### src/rtl/reg_snapshot_serializer.sv
// reg_snapshot_serializer
// Captures a parallel register word on request and streams it out one bit per
// accepted beat over a valid/ready serial interface (readback/drain path of the
// register bank).
//
// Optional feature macro: REG_SNAPSHOT_SERIALIZER_PARITY_EN
//   defined   -> an even-parity beat (XOR of the captured word) follows the data
//                bits and carries ser_last; frame is WIDTH+1 beats.
//   undefined -> no parity state/register; ser_last on data beat WIDTH-1;
//                frame is WIDTH beats.
//
// Outputs are decoded from the registered state only, so the asynchronous clr
// forces every output low immediately, without waiting for a clock edge.

module reg_snapshot_serializer #(
    parameter int WIDTH     = 8,     // bits per snapshot, 2 or more
    parameter bit MSB_FIRST = 1'b1   // 1: bit WIDTH-1 first, 0: bit 0 first
) (
    input  logic             clk,
    input  logic             clr,
    input  logic             snap,
    input  logic [WIDTH-1:0] par_in,
    input  logic             ser_ready,
    output logic             ser_data,
    output logic             ser_valid,
    output logic             ser_last,
    output logic             busy
);

    // Counter must reach WIDTH after the last data beat without wrapping.
    localparam int               CNT_W     = $clog2(WIDTH + 2);
    localparam logic [CNT_W-1:0] LAST_BEAT = CNT_W'(WIDTH - 1);

`ifdef REG_SNAPSHOT_SERIALIZER_PARITY_EN
    typedef enum logic [1:0] {
        ST_IDLE  = 2'd0,
        ST_SHIFT = 2'd1,
        ST_PAR   = 2'd2
    } state_t;
`else
    typedef enum logic [1:0] {
        ST_IDLE  = 2'd0,
        ST_SHIFT = 2'd1
    } state_t;
`endif

    state_t           state_q, state_d;
    logic [WIDTH-1:0] shreg_q, shreg_d;
    logic [CNT_W-1:0] cnt_q,   cnt_d;
`ifdef REG_SNAPSHOT_SERIALIZER_PARITY_EN
    logic             par_q,   par_d;
`endif

    // Datapath strobes produced by the FSM.
    logic load;      // capture par_in into the snapshot
    logic advance;   // a data beat was accepted: shift and count
    logic out_bit;   // bit currently at the output end of the shift register
    logic last_data; // the data beat on the output is beat WIDTH-1

    // Output end of the shift register depends on the bit order.
    always_comb begin
        out_bit = MSB_FIRST ? shreg_q[WIDTH-1] : shreg_q[0];
    end

    assign last_data = (cnt_q == LAST_BEAT);

    // FSM next state and Moore outputs decoded from the current state.
    always_comb begin
        // NOTE: every output of this block gets a default first; a path that
        // leaves one unassigned would infer a latch.
        state_d   = state_q;
        load      = 1'b0;
        advance   = 1'b0;
        ser_valid = 1'b0;
        ser_last  = 1'b0;
        ser_data  = 1'b0;
        busy      = 1'b0;

        case (state_q)
            ST_IDLE: begin
                if (snap) begin
                    load    = 1'b1;
                    state_d = ST_SHIFT;
                end
            end

            ST_SHIFT: begin
                busy      = 1'b1;
                ser_valid = 1'b1;
                ser_data  = out_bit;
`ifndef REG_SNAPSHOT_SERIALIZER_PARITY_EN
                ser_last  = last_data;
`endif
                if (ser_ready) begin
                    advance = 1'b1;
                    if (last_data) begin
`ifdef REG_SNAPSHOT_SERIALIZER_PARITY_EN
                        state_d = ST_PAR;
`else
                        state_d = ST_IDLE;
`endif
                    end
                end
            end

`ifdef REG_SNAPSHOT_SERIALIZER_PARITY_EN
            ST_PAR: begin
                busy      = 1'b1;
                ser_valid = 1'b1;
                ser_data  = par_q;
                ser_last  = 1'b1;
                if (ser_ready) begin
                    state_d = ST_IDLE;
                end
            end
`endif

            default: begin
                state_d = ST_IDLE;
            end
        endcase
    end

    // Snapshot register, beat counter and parity bit next values.
    always_comb begin
        shreg_d = shreg_q;
        cnt_d   = cnt_q;
`ifdef REG_SNAPSHOT_SERIALIZER_PARITY_EN
        par_d   = par_q;
`endif

        if (load) begin
            shreg_d = par_in;
            cnt_d   = '0;
`ifdef REG_SNAPSHOT_SERIALIZER_PARITY_EN
            par_d   = ^par_in;
`endif
        end else if (advance) begin
            // Shift toward the output end, zero filling the vacated bit.
            if (MSB_FIRST) begin
                shreg_d = {shreg_q[WIDTH-2:0], 1'b0};
            end else begin
                shreg_d = {1'b0, shreg_q[WIDTH-1:1]};
            end
            cnt_d = cnt_q + 1'b1;
        end
    end

    // State and datapath registers with asynchronous clear.
    always_ff @(posedge clk or posedge clr) begin
        // NOTE: the snapshot register is cleared too, not only the FSM, so a
        // frame aborted by clr leaves no stale data behind.
        if (clr) begin
            state_q <= ST_IDLE;
            shreg_q <= '0;
            cnt_q   <= '0;
`ifdef REG_SNAPSHOT_SERIALIZER_PARITY_EN
            par_q   <= 1'b0;
`endif
        end else begin
            // NOTE: non-blocking assignments so every register samples the
            // pre-edge values of the others.
            state_q <= state_d;
            shreg_q <= shreg_d;
            cnt_q   <= cnt_d;
`ifdef REG_SNAPSHOT_SERIALIZER_PARITY_EN
            par_q   <= par_d;
`endif
        end
    end

endmodule

### config.mk
export PLATFORM = ihp-sg13g2
export DESIGN_NAME = reg_snapshot_serializer
export DESIGN_NICKNAME = d
export VERILOG_FILES = /design/src/rtl/reg_snapshot_serializer.sv
export SDC_FILE = /design/constraint.sdc
export NUM_CORES = 1
export LEC_CHECK = 0
export ABC_AREA = 0
export BUFFER_PORTS_ARGS = -buffer_cell sg13g2_buf_2
export CAP_MARGIN = 20
export CORE_AREA = 18 18 81 84
export DETAILED_ROUTE_END_ITERATION = 6
export DIE_AREA = 0 0 99 102
export PLACE_DENSITY_LB_ADDON = 0.15
export SYNTH_ARGS = -nofsm -noshare
export SYNTH_HDL_FRONTEND = slang
export SYNTH_SLANG_ARGS = --single-unit
### constraint.sdc
create_clock -name clk -period 0.8 [get_ports clk]
set_input_delay 0.2 -clock clk [delete_from_list [all_inputs] [get_ports clk]]
set_output_delay 0.2 -clock clk [all_outputs]
set_load 0.03 [all_outputs]
==> out/metrics.yaml, run 1 <==
run_status:
  outcome: "finished, violations left"
  violations: "setup timing"
route:
  dr.pass1.iters: 2
  postRouteAntennaNets: 0
  vias: 573
  drc: 0
  routed_wirelength_microns: 2300
  routedWlPerCell_microns: 21.3
  first_iter_violations: 22
  viasPerCell: 5.31
final_layout:
  n_antenna_cell: 0
  layout-drive-gt1-share_pct: 35.2
  finalNetCount: 121
  area_growth_pct: 38.0
  fin_cells: 108
  n_fill_cell: 271
clocking:
  cts-buffers-inserted: 3
  cts_sinks: 13
  insertion_delay_ns: 0.17
  root_buffer: "buf_2"
  htreeDepth: 1
  cts_buffer_depth: 2
  ctsHoldBuffers: 0
  cts_tree: "built"
  cts.clk_slew.worst_paths_ns: 0.08
global_routing:
  grt.total_usage_pct: 3.37
  grt_pass1_wl_microns: 3680
  grt_max_degree: 8
  grt_remaining_overflow: 0
  grt_pass1_vias: 622
  antenna_found_initial: 0
yosys:
  yosysTopAreaCellShare_pct: 53.5
  synth-warning-count: 1
  netlist_top_cells_count: "13 x dfrbpq_1, 12 x o21ai_1, 8 x inv_1"
  synth_seq_area_share_pct: 53.5
  synthTopCellsByArea: "dfrbpq_1 54%, o21ai_1 9.1%, a22oi_1 5.5%, buf_8 4.0%, inv_1 3.7%"
  synth-seq-cells: 13
  syn_nets: 82
  synth_cells: 70
  avgSynthCellArea_sq_um: 17.0
  synth_flop_cell: "dfrbpq_1"
  synthDistinctLibCells: 19
  synth_top_area_cell: "dfrbpq_1"
  synth_area_sq_um: 1190
  synth.most_common_cell: "dfrbpq_1"
worst_setup_path:
  path_class: "flip-flop to primary output"
  crit_path_start: "cnt_q[0]$_DFFE_PP0P_"
  critical_path.top_delay_family: "simple AND/OR/NAND/NOR gates"
  critPathRequiredTime_ns: 0.60
  slowest_delay_ns: 0.21
  crit_buf_inv: 1
  critPathArrivalTime_ns: 0.73
  crit_path_max_fanout: 2
  cpMaxStageDelayCell: "dfrbpq_2"
  start_kind: "flip-flop"
  reg2reg_from: "cnt_q[0]$_DFFE_PP0P_"
  crit_chain: "nand3_1, nor3_2, buf_8"
  worstSetupEndpointType: "primary output"
floorplan:
  tap_cells: 0
  start_util_pct: 29.7
  die-area_sq_um: 10100
  fp.dieH_microns: 102
  fp-row-count: 17
  die_w_microns: 99
  coreArea_sq_um: 4010
  io_pins: 16
timing:
  tightest_slew_ns: 0.127
  fanout_violations: 0
  relSlewSlack_pct: 94.9
  setup_slack_ns: -0.134
  layout_worst_path_cycle_share_pct: 117
  skew_ns: 0.00115
  finalSetupViolCount: 12
  rsz0062_at_grt: "true"
  fin_hold_ws_ns: 0.226
  drv_slew: 0
  hold_viol_final: 0
  fmax_ghz: 1.07
  min_period_ns: 0.934
hold_path:
  min-delay-start: "par_in[1]"
  hold_class: "input pin to flip-flop"
placement:
  hpwlAfterDp_microns: 1640
  io_buffers: 15
  dpl_worst_slack_ns: 0.0212
  dp.cells: 91
  place_congestion: 0.455
power_and_ir_drop:
  power.density_nw_per_um2: 1450
  p_total_mw: 2.38
  peakVddDrop_v: 0.0133
  p_leak_nw: 154
job:
  drv_cap: 0
==> layer usage <==
layer | wire length [microns] | track usage, % | up-vias | share of wire (%)
Metal5 | 0 | 0 | - | 0
Metal2 | 1370 | 8.89 | 248 | 60
Metal3 | 916 | 4.98 | 2 | 40
Metal4 | 5 | 0 | 0 | 0.22
Metal1 | - | - | 323 | -
==> worst paths after layout <==
kind	end	slack, ns	depth (start not counted)
max	ser_last	-0.13	3
min in group asynchronous	shreg_q[0]$_DFFE_PP0P_	0.36	3
min	shreg_q[1]$_DFFE_PP0P_	0.23	3
min reg2reg	shreg_q[2]$_DFFE_PP0P_	0.31	2
max in group asynchronous	shreg_q[1]$_DFFE_PP0P_	0.41	3
max reg2reg	state_q[0]$_DFFE_PP0P_	-0.10	8
==> registers in the layout, summed over array words and instances (netlist names) <==
register,flops
cnt_q,4
shreg_q,8
state_q,1
==> cell type report <==
type / instances / area [sq um] / area share, %
clock buffers: 3 / 27.2 / 1.66
clock inverters: 1 / 5.44 / 0.331
inverters: 8 / 43.5 / 2.65
multi-input cells: 46 / 481 / 29.3
flip-flops and latches: 13 / 642 / 39.1
repair buffers: 37 / 443 / 27.0
==> worst min-delay path, delay by kind of cell <==
kind	cells	cell delay, ns
buffers and inverters	1	0.06
AOI/OAI and AO/OA	2	0.12
==> per-stage QoR <==
| stage | instance area (sq um) | setup TNS, ns | utilization, % |
|---|---|---|---|
| after detailed placement | 1350 | 0 | 33.7 |
| after global routing | 1640 | -1.73 | 41.0 |
| after floorplan | 1200 | 0 | - |
| after global placement | 1350 | 0 | 33.7 |
| after CTS | 1560 | -0.481 | 38.9 |
| final | 1640 | -0.793 | 41.0 |
==> layout by cell type, fill, tap and decap left out <==
cell type and n:
and2_1 2, nand4_1 1, nor2b_1 1, nand2b_1 3, buf_2 18, buf_1 13, nor2_1 1, dfrbpq_1 10
nand3_1 2, nor3_2 1, nand2_1 4, mux2_2 1, o21ai_1 12, nor2_2 2, mux2_1 1, a22oi_1 6
inv_1 9, buf_8 9, nand2_2 1, a21oi_2 1, dfrbpq_2 3, xor2_1 3, nor2b_2 1, a21oi_1 2
and2_2 1
==> logic make-up (layout without fill, tap and decap cells) <==
kind of cell,count (synthesis),count (layout),synth area share (%)
muxes,2,2,3.20
xor gates and xnor gates,3,3,3.66
buffers and inverters,11,49,8.23
and+or+nand+nor,20,20,14.5
AOI/OAI and AO/OA,21,21,16.9
DFF,13,13,53.5
==> power by group <==
group          total [mW]  switching [mW]  internal, mW
Sequential           1.30          0.0937          1.21
Combinational       0.863           0.362         0.501
Clock               0.217           0.138        0.0794
Total                2.38           0.593          1.79
==> repair_timing <==
| action | CTS | global route |
|---|---|---|
| setup endpoints to repair | 4 | 15 |
| endpoints found under the hold margin | 0 | 0 |
| gates resized for setup | 15 | 14 |
| setup buffers | 11 | 5 |
| pin swaps | 2 | 5 |
(Power assumes the default switching activity.)
==> run 2: changes to the inputs <==
Settings changed: PLACE_DENSITY_LB_ADDON 0.15 to 0.2, TNS_END_PERCENT from default to 1.
==> run 2 against run 1 <==
The run still ends with setup timing unresolved. Combinational power is 25% lower. Hold slack better by 0.0034 ns. Non-clock buffer count is 6 lower. Global-route usage is 0.073 points higher. Wire length is 3.6% lower. Die area stayed put. Final area is 10% lower. Core utilization is 4.1 points lower. Critical endpoint unchanged. Largest power group unchanged.
==> out/metrics.yaml, run 2 (same netlist as run 1, synthesis figures left out) <==
run_status:
  outcome: "finished, violations left"
  violations: "setup timing"
global_routing:
  grt_remaining_overflow: 0
  grt_pass1_wl_microns: 3820
  grt_pass1_vias: 647
  antenna_found_initial: 0
  grt_max_degree: 9
  grt.total_usage_pct: 3.44
final_layout:
  regArea_sq_um: 642
  multi_input_area_sq_um: 463
  n_antenna_cell: 0
  area_growth_pct: 24.1
  layout-drive-gt1-share_pct: 28.4
  finalNetCount: 115
  regMostFlops: "shreg_q"
  n_fill_cell: 269
  mostFrequentLayoutCells: "20 x buf_2, 12 x o21ai_1, 11 x buf_1"
  fin_area_sq_um: 1480
  final_common_cell: "buf_2"
  largestRegisters: "shreg_q (8), cnt_q (4), state_q (1)"
  largest_reg_flops: 8
clocking:
  htreeDepth: 1
  cts_tree: "built"
  cts_buffer_depth: 2
  cts-buffers-inserted: 3
  insertion_delay_ns: 0.17
  cts_sinks: 13
  root_buffer: "buf_2"
  cts.clk_slew.worst_paths_ns: 0.08
timing:
  fanout_violations: 0
  skew_ns: 0.00674
  fin_hold_ws_ns: 0.229
  rsz0062_at_grt: "true"
  tightest_slew_ns: 0.176
  hold_viol_final: 0
  relSlewSlack_pct: 93.0
  drv_slew: 0
  setup_slack_ns: -0.127
  finalSetupViolCount: 6
  layout_worst_path_cycle_share_pct: 116
  min_period_ns: 0.927
  fmax_ghz: 1.08
floorplan:
  die-area_sq_um: 10100
  coreArea_sq_um: 4010
  die_w_microns: 99
  io_pins: 16
  start_util_pct: 29.7
  fp-row-count: 17
  fp.dieH_microns: 102
  tap_cells: 0
power_and_ir_drop:
  power.internal_mw: 1.61
  clkPwrFrac_pct: 10.0
  power.density_nw_per_um2: 1450
  seq_power_share_pct: 60.0
  power_frac_comb_pct: 30.0
  switching_power_uw: 538
  p_leak_nw: 163
  peakVddDrop_v: 0.0166
  p_sw_share_pct: 25.1
route:
  postRouteAntennaNets: 0
  drc: 0
  viasPerCell: 5.52
  routedWlPerCell_microns: 21.7
  vias: 563
  first_iter_violations: 37
  routed_wirelength_microns: 2210
  dr.pass1.iters: 4
worst_setup_path:
  worstSetupEndpointType: "primary output"
  cpMaxStageDelayCell: "dfrbpq_2"
  start_kind: "flip-flop"
  crit_path_start: "cnt_q[0]$_DFFE_PP0P_"
  path_class: "flip-flop to primary output"
  slowest_delay_ns: 0.21
  critical_path.top_delay_family: "simple AND/OR/NAND/NOR gates"
  critPathRequiredTime_ns: 0.60
  crit_path_max_fanout: 2
  critPathArrivalTime_ns: 0.73
  crit_buf_inv: 1
  crit_chain: "nand3_1, nor3_2, buf_8"
  reg2reg_from: "cnt_q[0]$_DFFE_PP0P_"
placement:
  io_buffers: 15
  place_congestion: 0.459
  hpwlAfterDp_microns: 1670
  placed_area_sq_um: 1370
hold_path:
  hold_class: "input pin to flip-flop"
  min-delay-start: "par_in[1]"
job:
  drv_cap: 0
[run 2: changes by cell type in the layout (fill, tap and decap cells not counted), moves of 2 or more]
cell	delta
buf_1	-2
nor2_2	-2
buf_2	+2
nor2_1	+2
buf_8	-7
[run 2: power groups by stage]
stage          logic (mW)  registers (mW)  clock network [mW]
6_report            0.644            1.29               0.214
5_1_grt             0.718            1.30               0.250
4_1_cts             0.628            1.29               0.222
3_5_place_dp        0.528            1.32                   0
3_3_place_gp        0.527            1.32                   0
2_1_floorplan       0.365            1.32                   0
[run 2: area by class of cell]
| cell class | instances | share of cell area, % |
|---|---|---|
| timing repair buffer | 31 | 20.0 |
| clock inverter | 1 | 0.369 |
| clock buffer | 3 | 1.84 |
| multi-input combinational | 46 | 31.3 |
| sequential | 13 | 43.5 |
| inverter | 8 | 2.95 |
[run 2: through the flow]
stage / util, % / TNS [ns] / setup slack, ns / power [mW] / cells
global placement: 34.1 / 0 / 0.000545 / 1.85 / 93
floorplan: - / 0 / 0.0132 / 1.69 / 70
detailed placement: 34.1 / -0.00109 / -0.00109 / 1.85 / 93
global route: 36.8 / -0.708 / -0.212 / 2.27 / 102
CTS: 36.5 / -0.273 / -0.125 / 2.14 / 102
finish: 36.8 / -0.283 / -0.127 / 2.14 / 102
[run 2: per-layer routing]
layer / GRT usage [%] / wire length (microns) / vias up
Metal4: 0 / 9 / 0
Metal1: - / - / 309
Metal5: 0 / 0 / -
Metal3: 5.80 / 1010 / 3
Metal2: 8.18 / 1200 / 251
[run 2: worst register-to-register path, stage delays in order (launching register included)]
cell and delay, ns:
dfrbpq_2 0.21, buf_1 0.07, buf_2 0.09, nand3_1 0.12, xor2_1 0.13, o21ai_1 0.09
[run 2: worst paths after layout]
check | slack, ns | endpoint | cells past startpoint
hold reg to reg | 0.31 | shreg_q[3]$_DFFE_PP0P_ | 2
hold / removal | 0.23 | shreg_q[1]$_DFFE_PP0P_ | 3
setup reg to reg | -0.03 | cnt_q[2]$_DFFE_PP0P_ | 5
setup / recovery | -0.13 | ser_last | 3
min in group asynchronous | 0.37 | state_q[0]$_DFFE_PP0P_ | 3
max in group asynchronous | 0.39 | shreg_q[7]$_DFFE_PP0P_ | 3
[run 2: what timing repair did]
action                                  CTS  global route
setup buffers                             5             0
gates resized for setup                   6             2
pin swaps                                 2             0
endpoints found under the setup margin    4            14
hold buffers                              0             0
==> run 3: changes to the inputs <==
Settings changed: ABC_AREA 0 to 1, CTS_BUF_LIST from default to sg13g2_buf_16, SLEW_MARGIN from default to 20.
==> run 3 against run 2 <==
The flow still finishes with violations (setup timing). Critical path depth unchanged. Global-route usage down 0.40 points. Flip-flop and latch count unchanged. First-iteration DRC count up 5.4%. Register-to-register slack better by 0.05 ns. Core utilization up 1.9 points. Combinational power up 6.5%. Clock power rose to 3.5 times the previous value. Critical endpoint unchanged. Highest routed layer unchanged.
==> out/metrics.yaml, run 3 <==
run_status:
  outcome: "finished, violations left"
  violations: "setup timing"
timing:
  fanout_violations: 0
  finalSetupViolCount: 1
  min_period_ns: 0.817
  hold_viol_final: 0
  drv_slew: 0
  skew_ns: 0.000508
  fin_setup_tns_ns: -0.0172
  rsz0062_at_grt: "true"
  setup_slack_ns: -0.0172
  fin_hold_ws_ns: 0.251
  layout_worst_path_cycle_share_pct: 102
  tightest_slew_ns: 0.182
  fmax_ghz: 1.22
  relSlewSlack_pct: 92.8
worst_setup_path:
  start_kind: "flip-flop"
  path_class: "flip-flop to primary output"
  crit_chain: "nand2_2, nor3_2, buf_8"
  critical_path.top_delay_family: "simple AND/OR/NAND/NOR gates"
  crit_buf_inv: 1
  r2r_end: "shreg_q[6]$_DFFE_PP0P_"
  cpMaxStageDelayCell: "dfrbpq_1"
  rr_worst_depth: 5
  critPathArrivalTime_ns: 0.62
  reg2reg_slack_ns: 0.02
  reg2reg_from: "state_q[0]$_DFFE_PP0P_"
  slowest_delay_ns: 0.18
  worstSetupEndpointType: "primary output"
  critPathRequiredTime_ns: 0.60
  crit_path_max_fanout: 3
clocking:
  ctsHoldBuffers: 0
  cts.clk_slew.worst_paths_ns: 0.02
  htreeDepth: 1
  insertion_delay_ns: 0.12
  cts_tree: "built"
  cts-buffers-inserted: 3
  cts_buffer_depth: 2
  root_buffer: "buf_16"
  cts_sinks: 13
final_layout:
  n_antenna_cell: 0
  final_common_cell: "buf_2"
  post-route-util_pct: 38.7
  area_growth_pct: 37.9
  mostFrequentLayoutCells: "17 x buf_2, 11 x nand2_1, 11 x dfrbpq_1"
  largest_reg_flops: 8
  regMostFlops: "shreg_q"
  fin_cells: 104
  finalNetCount: 117
  largestRegisters: "shreg_q (8), cnt_q (4), state_q (1)"
  layout-drive-gt1-share_pct: 34.6
hold_path:
  min_path_cells: 3
  hold_class: "input pin to flip-flop"
  hold_end: "shreg_q[0]$_DFFE_PP0P_"
  min-delay-start: "par_in[0]"
power_and_ir_drop:
  peakVddDrop_v: 0.00906
  p_leak_nw: 164
  power.density_nw_per_um2: 1810
  p_total_mw: 2.81
floorplan:
  die-area_sq_um: 10100
  fp-row-count: 17
  fp.dieH_microns: 102
  coreArea_sq_um: 4010
  die_w_microns: 99
  start_util_pct: 28.1
  io_pins: 16
  tap_cells: 0
route:
  drc: 0
  routed_wirelength_microns: 1970
  postRouteAntennaNets: 0
  vias: 553
  route.metal3.wl_microns: 930
  first_iter_violations: 39
  viasPerCell: 5.32
  wl_metal4_microns: 7
  routedWlPerCell_microns: 18.9
  routedLengthmetal2_microns: 1030
  dr.pass1.iters: 4
yosys:
  yosysTopAreaCellShare_pct: 56.6
  synth_area_sq_um: 1120
  synthDistinctLibCells: 14
  avgSynthCellArea_sq_um: 15.4
  synthTopCellsByArea: "dfrbpq_1 57%, nand2_1 8.4%, a21oi_1 6.5%, o21ai_1 6.5%, nor2_1 5.2%"
  synth_seq_area_share_pct: 56.6
  synth-warning-count: 1
  synth_cells: 73
  netlist_top_cells_count: "13 x dfrbpq_1, 13 x nand2_1, 8 x a21oi_1, 8 x nor2_1, 8 x o21ai_1"
  synth_top_area_cell: "dfrbpq_1"
  synth_flop_cell: "dfrbpq_1"
  syn_nets: 85
  synth-seq-cells: 13
global_routing:
  grt_max_degree: 9
  grt_pass1_wl_microns: 3390
  grt_pass1_vias: 576
  antenna_found_initial: 0
  grt_remaining_overflow: 0
  grt.total_usage_pct: 3.05
placement:
  dp.cells: 97
  io_buffers: 15
  hpwlAfterDp_microns: 1560
  place_congestion: 0.455
job:
  drv_cap: 0
run 3: logic make-up after synthesis:
group | Yosys count | synth area share [%]
flip-flops | 13 | 56.6
buffers and inverters | 12 | 6.94
AO/OA/AOI/OAI | 19 | 15.8
AND/OR/NAND/NOR | 29 | 20.6
run 3: worst min-delay path, cell delays in order:
cell and delay [ns]:
buf_2 0.06, inv_1 0.03, o21ai_1 0.05
run 3: area by class of cell:
| type | count | area [sq um] |
|---|---|---|
| clock buffers | 3 | 136 |
| clock inverters | 1 | 5.44 |
| fillers | 257 | 2460 |
| inverters | 11 | 70.8 |
| multi-input cells | 48 | 425 |
| flip-flops and latches | 13 | 640 |
| repair buffers | 28 | 274 |
run 3: how the worst max path moves through the flow:
stage                                        end  slack [ns]                    from  cells after the start
after global routing                    ser_last       -0.05    cnt_q[0]$_DFFE_PP0P_                      3
after detailed placement  shreg_q[6]$_DFFE_PP0P_      0.0001                    snap                      6
after CTS                               ser_last       -0.03    cnt_q[0]$_DFFE_PP0P_                      3
final                                   ser_last       -0.02    cnt_q[0]$_DFFE_PP0P_                      3
after floorplan           state_q[0]$_DFFE_PP0P_       0.008  state_q[0]$_DFFE_PP0P_                      3
after global placement    shreg_q[2]$_DFFE_PP0P_      0.0003                    snap                      6
run 3: report_power, final:
group          internal [mW]  switching [mW]  total (mW)
registers               1.28           0.108        1.39
logic                  0.314           0.372       0.686
clock network          0.550           0.189       0.739
total                   2.14           0.669        2.81
run 3: timing repair:
action | in CTS | in global routing
pin swaps | 2 | 0
setup endpoints to repair | 1 | 9
gates resized for setup | 5 | 0
setup buffers | 3 | 0
run 3: per-layer routing:
metal	share of wire, %	GRT usage (%)	vias up
Metal4	0.36	0	0
Metal5	0	0	-
Metal3	47	4.68	2
Metal2	52	7.80	241
Metal1	-	-	310
run 3: per-stage QoR:
stage / cell area (sq um) / setup WS [ns]
6_report: 1550 / -0.0172
5_1_grt: 1550 / -0.0528
4_1_cts: 1550 / -0.0261
3_5_place_dp: 1360 / 0.000118
3_3_place_gp: 1360 / 0.000257
2_1_floorplan: 1130 / 0.00792
